## src/rtl/mips_pkg.sv

```systemverilog
// Shared execute-stage definitions: ALU/MDU funct encodings and MDU sequencer states.
package mips_pkg;

  localparam logic [5:0] FN_ADD   = 6'b100000;
  localparam logic [5:0] FN_ADDU  = 6'b100001;
  localparam logic [5:0] FN_SUB   = 6'b100010;
  localparam logic [5:0] FN_SUBU  = 6'b100011;
  localparam logic [5:0] FN_AND   = 6'b100100;
  localparam logic [5:0] FN_OR    = 6'b100101;

  localparam logic [5:0] FN_MULT  = 6'b011000;
  localparam logic [5:0] FN_MULTU = 6'b011001;
  localparam logic [5:0] FN_DIV   = 6'b011010;
  localparam logic [5:0] FN_DIVU  = 6'b011011;

  typedef enum logic [1:0] {
    ST_IDLE = 2'd0,
    ST_CALC = 2'd1,
    ST_FIX  = 2'd2
  } mdu_state_e;

  function automatic logic fn_is_mdu(input logic [5:0] fn);
    return fn[5:2] == 4'b0110;
  endfunction

  // Within the MDU group, bit 1 selects divide and bit 0 selects unsigned.
  function automatic logic fn_is_div(input logic [5:0] fn);
    return fn[1];
  endfunction

  function automatic logic fn_is_signed(input logic [5:0] fn);
    return ~fn[0];
  endfunction

endpackage

```

## src/rtl/mdu_step.sv

```systemverilog
// One radix-2 iteration: shift-add multiply step or restoring divide step, chosen by is_div.
module mdu_step #(
  parameter int unsigned WIDTH = 32
) (
  input  logic                 is_div,
  input  logic [2*WIDTH-1:0]   acc,
  input  logic [2*WIDTH-1:0]   opa,
  input  logic [WIDTH-1:0]     opb,
  output logic [2*WIDTH-1:0]   acc_nx,
  output logic [2*WIDTH-1:0]   opa_nx,
  output logic [WIDTH-1:0]     opb_nx
);

  // Divide packs {remainder, dividend/quotient} in acc; divisor sits in opa[WIDTH-1:0].
  logic [WIDTH:0]   shifted;
  logic [WIDTH+1:0] diff;

  always_comb begin
    shifted = {acc[2*WIDTH-1:WIDTH], acc[WIDTH-1]};
    diff    = {1'b0, shifted} - {2'b00, opa[WIDTH-1:0]};
    acc_nx  = acc;
    opa_nx  = opa;
    opb_nx  = opb;
    if (is_div) begin
      if (diff[WIDTH+1:WIDTH] == 2'b00) begin
        acc_nx = {diff[WIDTH-1:0], acc[WIDTH-2:0], 1'b1};
      end else begin
        acc_nx = {shifted[WIDTH-1:0], acc[WIDTH-2:0], 1'b0};
      end
    end else begin
      if (opb[0]) begin
        acc_nx = acc + opa;
      end
      opa_nx = opa << 1;
      opb_nx = opb >> 1;
    end
  end

endmodule

```

## src/rtl/mdu_seq.sv

```systemverilog
// Iterative MULT/MULTU/DIV/DIVU sequencer owning HI/LO.
// Define MDU_EARLY_TERM_EN to end multiplies once the remaining multiplier is zero.
module mdu_seq
  import mips_pkg::*;
#(
  parameter int unsigned WIDTH = 32,
  parameter int unsigned CNT_W = $clog2(WIDTH) + 1
) (
  input  logic             clk,
  input  logic             rst_n,
  input  logic             start,
  input  logic [5:0]       Func,
  input  logic [WIDTH-1:0] a,
  input  logic [WIDTH-1:0] b,
  input  logic             mthi,
  input  logic             mtlo,
  input  logic [WIDTH-1:0] wdata,
  output logic [WIDTH-1:0] hi,
  output logic [WIDTH-1:0] lo,
  output logic             busy,
  output logic             done
);

  localparam logic [CNT_W-1:0] CntInit = CNT_W'(WIDTH);

  mdu_state_e         state_q, state_d;
  logic [CNT_W-1:0]   cnt_q, cnt_d;
  logic [2*WIDTH-1:0] acc_q, acc_d, opa_q, opa_d;
  logic [WIDTH-1:0]   opb_q, opb_d;
  logic               is_div_q, is_div_d, neg_q, neg_d, rneg_q, rneg_d;
  logic [WIDTH-1:0]   hi_q, hi_d, lo_q, lo_d;
  logic               done_q, done_d;

  logic [2*WIDTH-1:0] acc_nx, opa_nx, prod_fix;
  logic [WIDTH-1:0]   opb_nx, a_abs, b_abs, quo_fix, rem_fix;
  logic               op_signed, op_div;

  mdu_step #(.WIDTH(WIDTH)) u_step (
    .is_div (is_div_q),
    .acc    (acc_q),
    .opa    (opa_q),
    .opb    (opb_q),
    .acc_nx (acc_nx),
    .opa_nx (opa_nx),
    .opb_nx (opb_nx)
  );

  always_comb begin
    state_d   = state_q;
    cnt_d     = cnt_q;
    acc_d     = acc_q;
    opa_d     = opa_q;
    opb_d     = opb_q;
    is_div_d  = is_div_q;
    neg_d     = neg_q;
    rneg_d    = rneg_q;
    hi_d      = hi_q;
    lo_d      = lo_q;
    done_d    = 1'b0;
    op_signed = fn_is_signed(Func);
    op_div    = fn_is_div(Func);
    a_abs     = (op_signed && a[WIDTH-1]) ? -a : a;
    b_abs     = (op_signed && b[WIDTH-1]) ? -b : b;
    prod_fix  = neg_q ? -acc_q : acc_q;
    quo_fix   = neg_q ? -acc_q[WIDTH-1:0] : acc_q[WIDTH-1:0];
    rem_fix   = rneg_q ? -acc_q[2*WIDTH-1:WIDTH] : acc_q[2*WIDTH-1:WIDTH];

    unique case (state_q)
      ST_IDLE: begin
        if (start && fn_is_mdu(Func)) begin
          is_div_d = op_div;
          neg_d    = op_signed && (a[WIDTH-1] ^ b[WIDTH-1]);
          rneg_d   = op_signed && op_div && a[WIDTH-1];
          cnt_d    = CntInit;
          state_d  = ST_CALC;
          if (op_div) begin
            acc_d = {{WIDTH{1'b0}}, a_abs};
            opa_d = {{WIDTH{1'b0}}, b_abs};
            if (b == '0) begin
              // Divide by zero: preload the architectural result, FIX passes it through.
              acc_d   = {a, {WIDTH{1'b1}}};
              neg_d   = 1'b0;
              rneg_d  = 1'b0;
              state_d = ST_FIX;
            end
          end else begin
            acc_d = '0;
            opa_d = {{WIDTH{1'b0}}, a_abs};
            opb_d = b_abs;
          end
        end else if (!start) begin
          if (mthi) hi_d = wdata;
          if (mtlo) lo_d = wdata;
        end
      end
      ST_CALC: begin
        acc_d = acc_nx;
        opa_d = opa_nx;
        opb_d = opb_nx;
        cnt_d = cnt_q - 1'b1;
        if (cnt_q == CNT_W'(1)) begin
          state_d = ST_FIX;
        end
`ifdef MDU_EARLY_TERM_EN
        if (!is_div_q && (opb_nx == '0)) begin
          state_d = ST_FIX;
        end
`endif
      end
      ST_FIX: begin
        if (is_div_q) begin
          hi_d = rem_fix;
          lo_d = quo_fix;
        end else begin
          hi_d = prod_fix[2*WIDTH-1:WIDTH];
          lo_d = prod_fix[WIDTH-1:0];
        end
        done_d  = 1'b1;
        state_d = ST_IDLE;
      end
      default: state_d = ST_IDLE;
    endcase
  end

  always_ff @(posedge clk or negedge rst_n) begin
    if (!rst_n) begin
      state_q  <= ST_IDLE;
      cnt_q    <= '0;
      acc_q    <= '0;
      opa_q    <= '0;
      opb_q    <= '0;
      is_div_q <= 1'b0;
      neg_q    <= 1'b0;
      rneg_q   <= 1'b0;
      hi_q     <= '0;
      lo_q     <= '0;
      done_q   <= 1'b0;
    end else begin
      state_q  <= state_d;
      cnt_q    <= cnt_d;
      acc_q    <= acc_d;
      opa_q    <= opa_d;
      opb_q    <= opb_d;
      is_div_q <= is_div_d;
      neg_q    <= neg_d;
      rneg_q   <= rneg_d;
      hi_q     <= hi_d;
      lo_q     <= lo_d;
      done_q   <= done_d;
    end
  end

  assign hi   = hi_q;
  assign lo   = lo_q;
  assign busy = (state_q != ST_IDLE);
  assign done = done_q;

endmodule

```

## config.mk

```make
export PLATFORM = ihp-sg13g2
export DESIGN_NAME = mdu_seq
export DESIGN_NICKNAME = d
export VERILOG_FILES = /design/src/rtl/mips_pkg.sv /design/src/rtl/mdu_step.sv /design/src/rtl/mdu_seq.sv
export SDC_FILE = /design/constraint.sdc
export NUM_CORES = 1
export LEC_CHECK = 0
export BUFFER_PORTS_ARGS = -buffer_cell sg13g2_buf_4
export CAP_MARGIN = 0
export CORE_MARGIN = 17
export CORE_UTILIZATION = 51
export CTS_CLUSTER_SIZE = 4
export DETAILED_ROUTE_END_ITERATION = 10
export GPL_ROUTABILITY_DRIVEN = 1
export GPL_TIMING_DRIVEN = 0
export HOLD_SLACK_MARGIN = 0.15
export PLACE_DENSITY = 0.73
export REMOVE_ABC_BUFFERS = 1
export SYNTH_ARGS = -nofsm -noshare
export SYNTH_HDL_FRONTEND = slang
export SYNTH_SLANG_ARGS = --single-unit
```

## constraint.sdc

```tcl
create_clock -name clk -period 2.8 [get_ports clk]
set_input_delay 0.14 -clock clk [delete_from_list [all_inputs] [get_ports clk]]
set_output_delay 0.14 -clock clk [all_outputs]
set_load 0.03 [all_outputs]
```

== Word-level counts from Yosys, hierarchy flattened ==
Index checks and enable logic that the tools add are counted.

* Bits in registers: 236
* Bits in latches: 0
* Bits in writable memories: 0
* Bits in read-only memories: 0
* Input bits: 107
* Output and inout bits: 66
* Memories kept: 0

* $add $sub $neg: 8
* Multipliers: 0
* Div/mod/pow operators: 0
* Magnitude comparators: 0
* Equal/unequal tests: 13
* Shift operators: 0
* Multiplexer cells: 42
* Bitwise logic cells: 2
* Reduce and logical (&&, ||, !) cells: 20

{| class="wikitable"
|+ Operators with widths
! cell !! count
|-
| 64-bit 2-to-1 mux || 9
|-
| 32-bit 2-to-1 mux || 16
|-
| 64-bit one-hot mux with 2 select lines || 2
|-
| 32-bit one-hot mux with 2 select lines || 3
|-
| 32-bit negation || 4
|-
| 64-bit adder || 1
|-
| 64-bit negation || 1
|-
| 33-bit by 32-bit subtractor with 34-bit output || 1
|-
| 32-bit logical NOT || 1
|-
| 2-bit inequality test (second input constant) || 8
|-
| 6-bit one-hot mux with 2 select lines || 1
|-
| 4-bit AND reduction || 3
|-
| 2-bit 2-to-1 mux || 4
|-
| 6-bit by 1-bit == test with 1-bit output (second input constant) || 1
|-
| 1-bit logical AND || 6
|-
| 6-bit 2-to-1 mux || 1
|-
| 2-bit AND reduction || 3
|-
| 3-bit AND reduction || 2
|-
| 2-bit nonzero test || 3
|-
| 6-bit by 1-bit subtractor with 6-bit output (second input constant) || 1
|-
| 1-bit 2-to-1 mux || 5
|-
| 4-bit by 3-bit == test with 1-bit output (second input constant) || 1
|-
| 2-bit logical NOT || 2
|-
| 2-bit one-hot mux with 2 select lines || 1
|-
| 5 further kinds || 5
|}

== Depth between registers and ports, before layout ==
Gate-level depths: netlist (run 1).

* Depth in word-level cells: 7
* Depth in mapped cells: 25
* Mapped depth without buffers: 18

== Modules after synthesis ==
Synthesis (run 1) repeated with hierarchy kept, for this count alone.

* Cells, all modules: 3268
* Area, all modules: 42569.1 um^2

{| class="wikitable"
|+ Modules (own cells, without submodules)
! module !! times used !! cells each !! area an instance (um^2) !! seq. area each (um^2)
|-
| mdu_seq || 1 || 1826 || 27421.4 || 11561.4
|-
| mdu_step || 1 || 1442 || 15147.7 || 0.0
|}

== Worst setup path before layout (run 1) ==
Ideal clock, no wire load.

* Path type: register to register
* Start point: register opa_q[0]
* End point: register acc_q[52]
* Library setup time: 128 ps
* Data arrival time: 2704 ps
* Slack: -33 ps
* Cell stages (with the launch flop): 26
* Path buffers: 7
* Clock period less this slack: 2833 ps
* Cells stage by stage: dfrbpq_1 > buf_4 > nor2b_2 > a21o_1 > a22oi_1 > a22oi_1 > and3_1 > buf_1 > o21ai_1 > buf_2 > a21oi_1 > o21ai_1 > a21o_1 > a22oi_1 > buf_2 > nor4_1 > nor4_1 > and3_1 > nand3b_1 > buf_2 > and2_1 > buf_2 > buf_2 > nand3_1 > xnor2_1 > o21ai_1

* Longest elaborated chain between the ends: 5

{| class="wikitable"
|+ RTL lines
! element !! RTL line !! RTL
|-
| start: declaration || mdu_seq.sv:28 || <nowiki>logic [2*WIDTH-1:0] acc_q, acc_d, opa_q, opa_d;</nowiki>
|-
| start signal: assignment || mdu_seq.sv:142 || <nowiki>opa_q <= opa_d;</nowiki>
|-
| 33-bit by 32-bit subtractor with 34-bit output || mdu_step.sv:20 || <nowiki>diff = {1'b0, shifted} - {2'b00, opa[WIDTH-1:0]};</nowiki>
|-
| 2-bit logical NOT || mdu_step.sv:25 || <nowiki>if (diff[WIDTH+1:WIDTH] == 2'b00) begin</nowiki>
|-
| 64-bit 2-to-1 mux || mdu_step.sv:25 ||
|-
| 64-bit 2-to-1 mux * || mdu_step.sv:24 || <nowiki>if (is_div) begin</nowiki>
|-
| 64-bit one-hot mux with 2 select lines * || mdu_seq.sv:68 || <nowiki>unique case (state_q)</nowiki>
|-
| end signal: assignment || mdu_seq.sv:129 || <nowiki>acc_q <= '0;</nowiki>
|-
| end signal: assignment || mdu_seq.sv:141 || <nowiki>acc_q <= acc_d;</nowiki>
|-
| end: declaration || mdu_seq.sv:28 ||
|}

Mark *: on every way between the ends. The rest lies on a longest branch, timed or not. The select of a mux whose other input is x is not followed.
A chain may end at the register's enable or synchronous reset.

== Final worst setup path (run 1) ==
* Start point: register opa_q[2]
* End point: register acc_q[39]

Same word-level chain as after synthesis.

==> results.yml, run 1 <==
timing:
  fmax_mhz: 270
  rsz0062_at_grt: "true"
  layout_min_cycle_time_ns: 3.71
  fin_worst_skew_ns: 0.0141
  layout_worst_path_cycle_share_pct: 132
  drv_slew: 0
  setup_viol: 81
  hold_ws_ns: 0.174
  fin_setup_tns_ns: -38.86
  tightest_slew_ns: 0.548
  fin_ws_ns: -0.907
  slew_headroom_pct: 78.1
  hold_violations: 0
  drv_fanout: 1
synthesis:
  avgSynthCellArea_sq_um: 13.1
  synth_area_leader_cell: "dfrbpq_1"
  synthCells: 2875
  synth_area_leaders: "dfrbpq_1 31%, o21ai_1 8.5%, xnor2_1 6.8%, nand2_1 6.2%, a21oi_1 5.7%"
  ys_warn_count: 1
  synth_top_area_share_pct: 30.6
  ys_ff_latch: 236
  syn_area_sq_um: 37800
  yosysMostFrequentCell: "o21ai_1"
  synth_cell_types: 41
  ys_seq_area_share_pct: 30.6
  yosys-top-cells-count: "354 x o21ai_1, 322 x nand2_1, 260 x buf_1, 252 x nor2_1"
  synthFlopType: "dfrbpq_1"
placement:
  post-place-cells: 3021
  gp_congestion: 0.517
  dp_hpwl_microns: 85800
  place_area_sq_um: 39000
  port-buffer-count: 172
  post-place-ws_ns: -1.54
power_and_ir_drop:
  ir_worst_vdd_mv: 29.7
  power_mw: 27.5
  p_leak_nw: 1990
  power.density_nw_per_um2: 576
critical_path:
  start_kind: "flip-flop"
  end_kind: "flip-flop"
  critical_path_class: "reg -> reg"
  cpMaxStageDelayCell: "dfrbpq_1"
  path_buf_inv: 28
  critPathTopFamily: "buffers and inverters"
  cp_max_fo: 5
  cpPeakStageDelay_ns: 0.20
  crit_top_cell: "buf_1"
  arrival_ns: 3.97
  required_ns: 3.07
clocking:
  cts_buffers: 76
  clkSinkCount: 236
  htreeDepth: 4
  clk_pin_slew_ns: 0.02
  cts_tree: "done"
  cts-root-buf: "buf_8"
  cts.path.max_buffers: 3
  clock_latency_ns: 0.41
floorplanning:
  initial_core_util_pct: 51.8
  die-area_sq_um: 93800
  ioPinCount: 173
  die_h_microns: 306
  core-area_sq_um: 72900
  rows: 71
  dieWidth_microns: 306
  n_tap_cell: 0
detailed_routing:
  vias: 24500
  wl_microns: 119000
  via_per_inst: 7.07
  drt_pass1_iterations: 5
  wire_per_inst_microns: 34.3
  ant_nets: 0
  wl_metal4_microns: 16700
  drtIter0Drc: 2766
  drcViolationCount: 0
  metal2_length_microns: 50200
  routed-wl-metal3_microns: 50500
grt:
  grt_pass1_wl_microns: 172000
  grt_max_degree: 17
  grt_usage_pct: 16.0
  grt_overflow_total: 0
  grt_pass1_vias: 22600
  antenna_found_initial: 0
layout:
  multi_input_area_sq_um: 22500
  finalNetCount: 3565
  finalNonFillerCells: 3461
  seqCellArea_sq_um: 11600
  final_cell_area_sq_um: 47800
  fillers: 3484
  drive_above_1_share_pct: 16.3
  antenna_cells: 0
  final_core_util_pct: 65.5
  synthToLayoutAreaGrowth_pct: 26.4
min_path:
  hold_path.class: "in -> reg"
status:
  status: "finished with violations"
  violations: "max-fanout violations, negative setup slack"
flow_run:
  maxCapViolations: 0
repair_timing:
action,in CTS,in global routing
setup endpoints to repair,174,127
pin swaps,103,102
setup buffers,262,117
endpoints found under the hold margin,149,0
hold buffers,92,0
gates resized for setup,221,101
tightest hold or removal path, stage by stage:
cell	delay, ns
buf_4	0.07
xnor2_1	0.09
o21ai_1	0.10
nand2_1	0.05
o21ai_1	0.04
a21oi_1	0.05
cell type report:
class,count,share of cell area (%)
Sequential cell,236,24.3
Multi-Input combinational cell,2150,47.1
Clock buffer,81,7.65
Inverter,133,1.54
Timing Repair Buffer,861,19.5
flip-flops by register name (all words and copies together) (netlist names):
name      count
opb_q        32
neg_q         1
acc_q        64
state_q       2
cnt_q         6
lo           32
rneg_q        1
opa_q        64
hi           32
done          1
is_div_q      1
cell families after synthesis:
| logic type | Yosys count | synth area share, % |
|---|---|---|
| and+or+nand+nor | 1019 | 22.8 |
| muxes | 91 | 4.37 |
| buffers and inverters | 489 | 11.6 |
| AOI/OAI and AO/OA | 775 | 20.5 |
| DFF | 236 | 30.6 |
| xor gates and xnor gates | 265 | 10.2 |
path summary, 6_finish.rpt:
| path | start | to | slack, ns | cells past startpoint |
|---|---|---|---|---|
| worst min register to register | opb_q[14] | opb_q[14] | 0.28 | 2 |
| worst max-delay path | opa_q[2] | acc_q[39] | -0.91 | 41 |
| worst min-delay path | a[2] | opa_q[2] | 0.17 | 6 |
| min in group asynchronous | rst_n | opb_q[9] | 0.40 | 3 |
| max in group asynchronous | rst_n | cnt_q[0] | 1.42 | 7 |
| worst max register to register | opa_q[2] | acc_q[39] | -0.91 | 41 |
where the power goes:
part	switching [mW]	total [mW]	internal (mW)
clock network	1.58	5.74	4.16
logic	8.42	14.2	5.81
registers	0.927	7.56	6.63
per-layer routing:
metal	track usage, %	up-vias	share of wire (%)
Metal1	-	11100	-
Metal2	37.1	11200	42
Metal3	24.4	2064	43
Metal4	3.37	128	14
Metal5	0.530	-	1.2
layout by cell type (no fill, tap or decap), drive strengths merged:
cell type	instances
nor2b	39
and2	52
nand4	16
a22oi	58
inv	133
nor3	60
nor4	35
a21oi	239
or3	6
dlygate4sd3	91
or2	23
nand2b	54
a21o	50
nand3	118
nand3b	11
buf	851
o21ai	354
dfrbpq	236
xor2	87
a221oi	74
xnor2	178
and4	9
nor2	257
or4	8
mux2	91
nand2	322
and3	9
Power figures use the tool's default switching activity.
==> run 2: changes to the inputs <==
PLACE_DENSITY = 0.72   (was 0.73)
SYNTH_HIERARCHICAL = 1   (was not set)
TNS_END_PERCENT = 50   (was not set)
==> results.yml, run 2 <==
status:
  status: "finished with violations"
  violations: "max-fanout violations, negative setup slack"
layout:
  antenna_cells: 0
  synthToLayoutAreaGrowth_pct: 19.8
  finalNetCount: 3858
  final_cell_mix: "491 x buf_1, 409 x o21ai_1, 342 x nand2_1"
  finalNonFillerCells: 3754
  drive_above_1_share_pct: 11.8
  final_common_cell: "buf_1"
  reg_top3: "acc_q: 64 flops, opa_q: 64 flops"
synthesis:
  ys_ff_latch: 236
  yosys-top-cells-count: "409 x o21ai_1, 363 x nand2_1, 279 x buf_1, 236 x dfrbpq_1, 227 x nor2_1"
  synth_cell_types: 42
  ys_warn_count: 4
  yosysMostFrequentCell: "o21ai_1"
  ys_seq_area_share_pct: 27.2
  synthFlopType: "dfrbpq_1"
  avgSynthCellArea_sq_um: 13.0
  synth_top_area_share_pct: 27.2
  synthCells: 3268
  synth_area_leaders: "dfrbpq_1 27%, o21ai_1 8.7%, xnor2_1 7.4%, mux2_1 7.3%, nand2_1 6.2%"
  synth_area_leader_cell: "dfrbpq_1"
  syn_area_sq_um: 42600
grt:
  antenna_found_initial: 0
  grt_pass1_vias: 25400
  grt_pass1_wl_microns: 190000
  grt_usage_pct: 15.8
  grt_overflow_total: 0
  grt_max_degree: 17
critical_path:
  cpMaxStageDelayCell: "or4_2"
  critical_path_class: "reg -> reg"
  cpPeakStageDelay_ns: 0.29
  arrival_ns: 3.66
  required_ns: 2.98
  start_kind: "flip-flop"
  path_buf_inv: 7
  end_kind: "flip-flop"
  cp_max_fo: 8
  critPathTopFamily: "compound AO/OA/AOI/OAI gates"
clocking:
  cts_tree: "done"
  clkSinkCount: 236
  htreeDepth: 4
  cts_buffers: 76
  clock_latency_ns: 0.32
  clk_pin_slew_ns: 0.02
  cts-root-buf: "buf_16"
  cts.path.max_buffers: 3
timing:
  hold_violations: 0
  fin_worst_skew_ns: 0.00786
  layout_worst_path_cycle_share_pct: 124
  drv_fanout: 1
  fin_ws_ns: -0.684
  layout_min_cycle_time_ns: 3.48
  slew_headroom_pct: 72.7
  tightest_slew_ns: 0.686
  hold_ws_ns: 0.203
  setup_viol: 35
  fin_setup_tns_ns: -20.20
  fmax_mhz: 287
  drv_slew: 0
  rsz0062_at_grt: "true"
power_and_ir_drop:
  p_leak_nw: 2330
  ir_worst_vdd_mv: 31.9
  pwr-share-comb_pct: 55.0
  power.density_nw_per_um2: 581
  p_clk_share_pct: 19.4
  switching_share_pct: 39.8
  switching_power_mw: 11.8
  internal-power_mw: 17.9
  seqPwrFrac_pct: 25.6
floorplanning:
  core-area_sq_um: 81800
  ioPinCount: 173
  n_tap_cell: 0
  die_h_microns: 323
  initial_core_util_pct: 52.1
  die-area_sq_um: 104000
  rows: 75
  dieWidth_microns: 323
detailed_routing:
  drt_pass1_iterations: 5
  vias: 26800
  drcViolationCount: 0
  ant_nets: 0
  drtIter0Drc: 2822
  via_per_inst: 7.14
  routed-wl-metal3_microns: 55300
  metal2_length_microns: 55200
  wl_metal4_microns: 17700
  wl_microns: 129000
  wire_per_inst_microns: 34.4
placement:
  port-buffer-count: 172
  post-place-cells: 3449
  gp_congestion: 0.512
  post-place-ws_ns: -1.26
  dp_hpwl_microns: 99100
flow_run:
  maxCapViolations: 0
min_path:
  hold_path.class: "in -> reg"
[run 2: cell count changes after synthesis, sizes merged, moves of 21 or more]
cell / before / now
nor4: 35 / 56
mux2: 91 / 171
o21ai: 354 / 409
buf: 355 / 428
inv: 133 / 155
xnor2: 178 / 217
nand2: 322 / 363
nor2: 257 / 232
a21oi: 239 / 184
a22oi: 58 / 106
[run 2: tightest hold or removal path, stage by stage]
cell and delay (ns):
buf_4 0.07, xnor2_1 0.11, a21oi_1 0.10, o21ai_1 0.06
[run 2: area by class of cell]
class	instances	area, sq um
Fill cell	4136	30800
Multi-Input combinational cell	2448	26100
Sequential cell	236	11600
Timing Repair Buffer	834	8800
Clock buffer	81	3670
Inverter	155	851
[run 2: worst paths after layout]
check / startpoint / to / slack, ns / depth (start not counted)
max: acc_q[32] / acc_q[59] / -0.68 / 27
min: b[5] / opb_q[5] / 0.20 / 4
max reg2reg: acc_q[32] / acc_q[59] / -0.68 / 27
min reg2reg: cnt_q[4] / cnt_q[4] / 0.29 / 1
max in group asynchronous: rst_n / opa_q[18] / 1.27 / 6
min in group asynchronous: rst_n / hi[9] / 0.56 / 3
[run 2: layer usage]
metal   GRT usage, %  vias up  share of wire (%)
Metal4          3.46       88                 14
Metal3          24.5     2100                 43
Metal2          36.6    12400                 43
Metal5         0.129        -               0.67
Metal1             -    12200                  -
[run 2: cells by family after synthesis]
kind of cell / count (synthesis) / share of synthesized area [%]
and+or+nand+nor: 1150 / 23.5
AOI/OAI and AO/OA: 808 / 19.0
buffers and inverters: 584 / 12.2
xor gates and xnor gates: 319 / 10.9
DFF: 236 / 27.2
muxes: 171 / 7.29
[run 2: timing repair]
item / 4_1_cts / 5_1_grt
resized for setup: 173 / 41
hold endpoints to repair: 148 / 0
hold buffers: 92 / 0
pin swaps: 79 / 52
setup endpoints to repair: 57 / 52
setup buffers: 140 / 22
[run 2: metrics by stage]
step                instance area (sq um)  utilization, %  power, mW
floorplan                           38200               -       17.5
global placement                    40700            49.8       20.5
detailed placement                  43900            53.7       21.5
CTS                                 50700            62.0       28.6
global route                        51000            62.3       31.0
finish                              51000            62.3       29.6
[run 2: power by group through the flow]
stage	Clock, mW	Combinational (mW)	Sequential [mW]
final	5.74	16.3	7.60
after global routing	5.90	17.4	7.70
after CTS	5.72	15.3	7.56
after detailed placement	0	14.0	7.49
after global placement	0	11.8	8.79
after floorplan	0	8.93	8.59
==> run 3: changes to the inputs <==
RECOVER_POWER = 50   (was not set)
==> results.yml, run 3 (same netlist as run 2, synthesis figures left out) <==
critical_path:
  arrival_ns: 3.66
  critPathTopFamily: "compound AO/OA/AOI/OAI gates"
  ff2ff_setup_slack_ns: -0.68
  cpPeakStageDelay_ns: 0.28
  cp_max_fo: 8
  start_kind: "flip-flop"
  path_buf_inv: 7
  end_kind: "flip-flop"
  critical_path_class: "reg -> reg"
  required_ns: 2.98
  cpMaxStageDelayCell: "or4_2"
status:
  violations: "max-fanout violations, negative setup slack"
  status: "finished with violations"
placement:
  post-place-ws_ns: -1.26
  gp_congestion: 0.512
  place_area_sq_um: 43900
  port-buffer-count: 172
  post-place-cells: 3449
  dp_hpwl_microns: 99100
floorplanning:
  ioPinCount: 173
  core-area_sq_um: 81800
  initial_core_util_pct: 52.1
  n_tap_cell: 0
  rows: 75
  dieWidth_microns: 323
  die-area_sq_um: 104000
  die_h_microns: 323
timing:
  setup_viol: 35
  slew_headroom_pct: 73.2
  hold_ws_ns: 0.205
  layout_worst_path_cycle_share_pct: 124
  hold_violations: 0
  drv_slew: 0
  fin_ws_ns: -0.682
  fin_worst_skew_ns: 0.00976
  tightest_slew_ns: 0.673
  fmax_mhz: 287
  rsz0062_at_grt: "true"
  drv_fanout: 1
  layout_min_cycle_time_ns: 3.48
detailed_routing:
  wl_microns: 129000
  wire_per_inst_microns: 34.4
  drtIter0Drc: 2861
  drt_pass1_iterations: 5
  via_per_inst: 7.14
  vias: 26800
  drcViolationCount: 0
  ant_nets: 0
power_and_ir_drop:
  power.density_nw_per_um2: 581
  power_mw: 29.3
  ir_worst_vdd_mv: 32.0
  p_leak_nw: 2340
layout:
  synthToLayoutAreaGrowth_pct: 18.6
  finalNetCount: 3858
  final_cell_area_sq_um: 50500
  final_common_cell: "buf_1"
  finalNonFillerCells: 3754
  antenna_cells: 0
  reg_top3: "acc_q: 64 flops, opa_q: 64 flops"
  drive_above_1_share_pct: 9.96
  final_cell_mix: "558 x buf_1, 409 x o21ai_1, 342 x nand2_1"
clocking:
  clkSinkCount: 236
  cts-root-buf: "buf_16"
  clk_pin_slew_ns: 0.02
  cts_tree: "done"
  cts_buffers: 76
  cts.path.max_buffers: 3
  htreeDepth: 4
  clock_latency_ns: 0.32
flow_run:
  maxCapViolations: 0
grt:
  grt_pass1_wl_microns: 190000
  grt_usage_pct: 15.8
  grt_overflow_total: 0
  grt_pass1_vias: 25400
  grt_max_degree: 17
  antenna_found_initial: 0
min_path:
  hold_path.class: "in -> reg"
## run 3: changes by cell type in the layout (fill, tap and decap cells not counted)
cell,delta
buf_1,+67
buf_4,-66
buf_2,-2
dlygate4sd2_1,+1
## run 3: layout make-up
class	count	area (sq um)
Timing Repair Buffer	834	8320
Inverter	155	851
Fill cell	4183	31300
Clock buffer	81	3670
Multi-Input combinational cell	2448	26100
Sequential cell	236	11600
## run 3: timing repair
item | CTS | global route
setup buffers | 140 | 22
resized for setup | 173 | 41
pin swaps | 79 | 52
hold buffers | 92 | 0
setup endpoints to repair | 57 | 52
endpoints found under the hold margin | 148 | 0
cloned | 0 | 0
## run 3: path summary, 6_finish.rpt
check,start,to,cells after the start
setup / recovery,acc_q[32],acc_q[59],27
hold / removal,b[5],opb_q[5],4
setup reg to reg,acc_q[32],acc_q[59],27
hold reg to reg,cnt_q[4],cnt_q[4],1
max in group asynchronous,rst_n,opa_q[18],6
min in group asynchronous,rst_n,hi[9],3
## run 3: worst register-to-register path, stage by stage, from the launching register on
cell	delay [ns]
dfrbpq_2	0.20
buf_8	0.08
buf_16	0.07
nand2b_1	0.09
a21oi_2	0.10
o21ai_1	0.10
buf_1	0.09
a22oi_1	0.15
a21o_2	0.19
a22oi_1	0.08
a221oi_1	0.21
buf_1	0.14
a221oi_1	0.14
or4_2	0.28
nand4_1	0.09
nand4_1	0.14
nand3b_1	0.13
buf_2	0.11
a21o_1	0.07
and3_2	0.18
buf_4	0.12
buf_8	0.09
nor2b_2	0.12
xnor2_1	0.10
nand2_1	0.07
o21ai_1	0.06
o21ai_1	0.08
a22oi_1	0.09
## run 3: metrics by stage
stage / setup TNS, ns / util (%)
CTS: -10.82 / 62.0
floorplan: -201.19 / -
finish: -19.99 / 61.8
global route: -25.50 / 61.8
detailed placement: -40.36 / 53.7
global placement: -674.37 / 49.8
## run 3: routing by layer
| metal | track usage [%] | vias to the layer above | wire, microns |
|---|---|---|---|
| Metal4 | 3.46 | 62 | 17200 |
| Metal5 | 0.129 | - | 467 |
| Metal2 | 36.6 | 12500 | 56000 |
| Metal3 | 24.5 | 2019 | 55500 |
| Metal1 | - | 12200 | - |
## run 3: power by group
part	switching [mW]	internal (mW)
combinational	9.34	6.68
clock	1.56	4.18
sequential	0.876	6.70
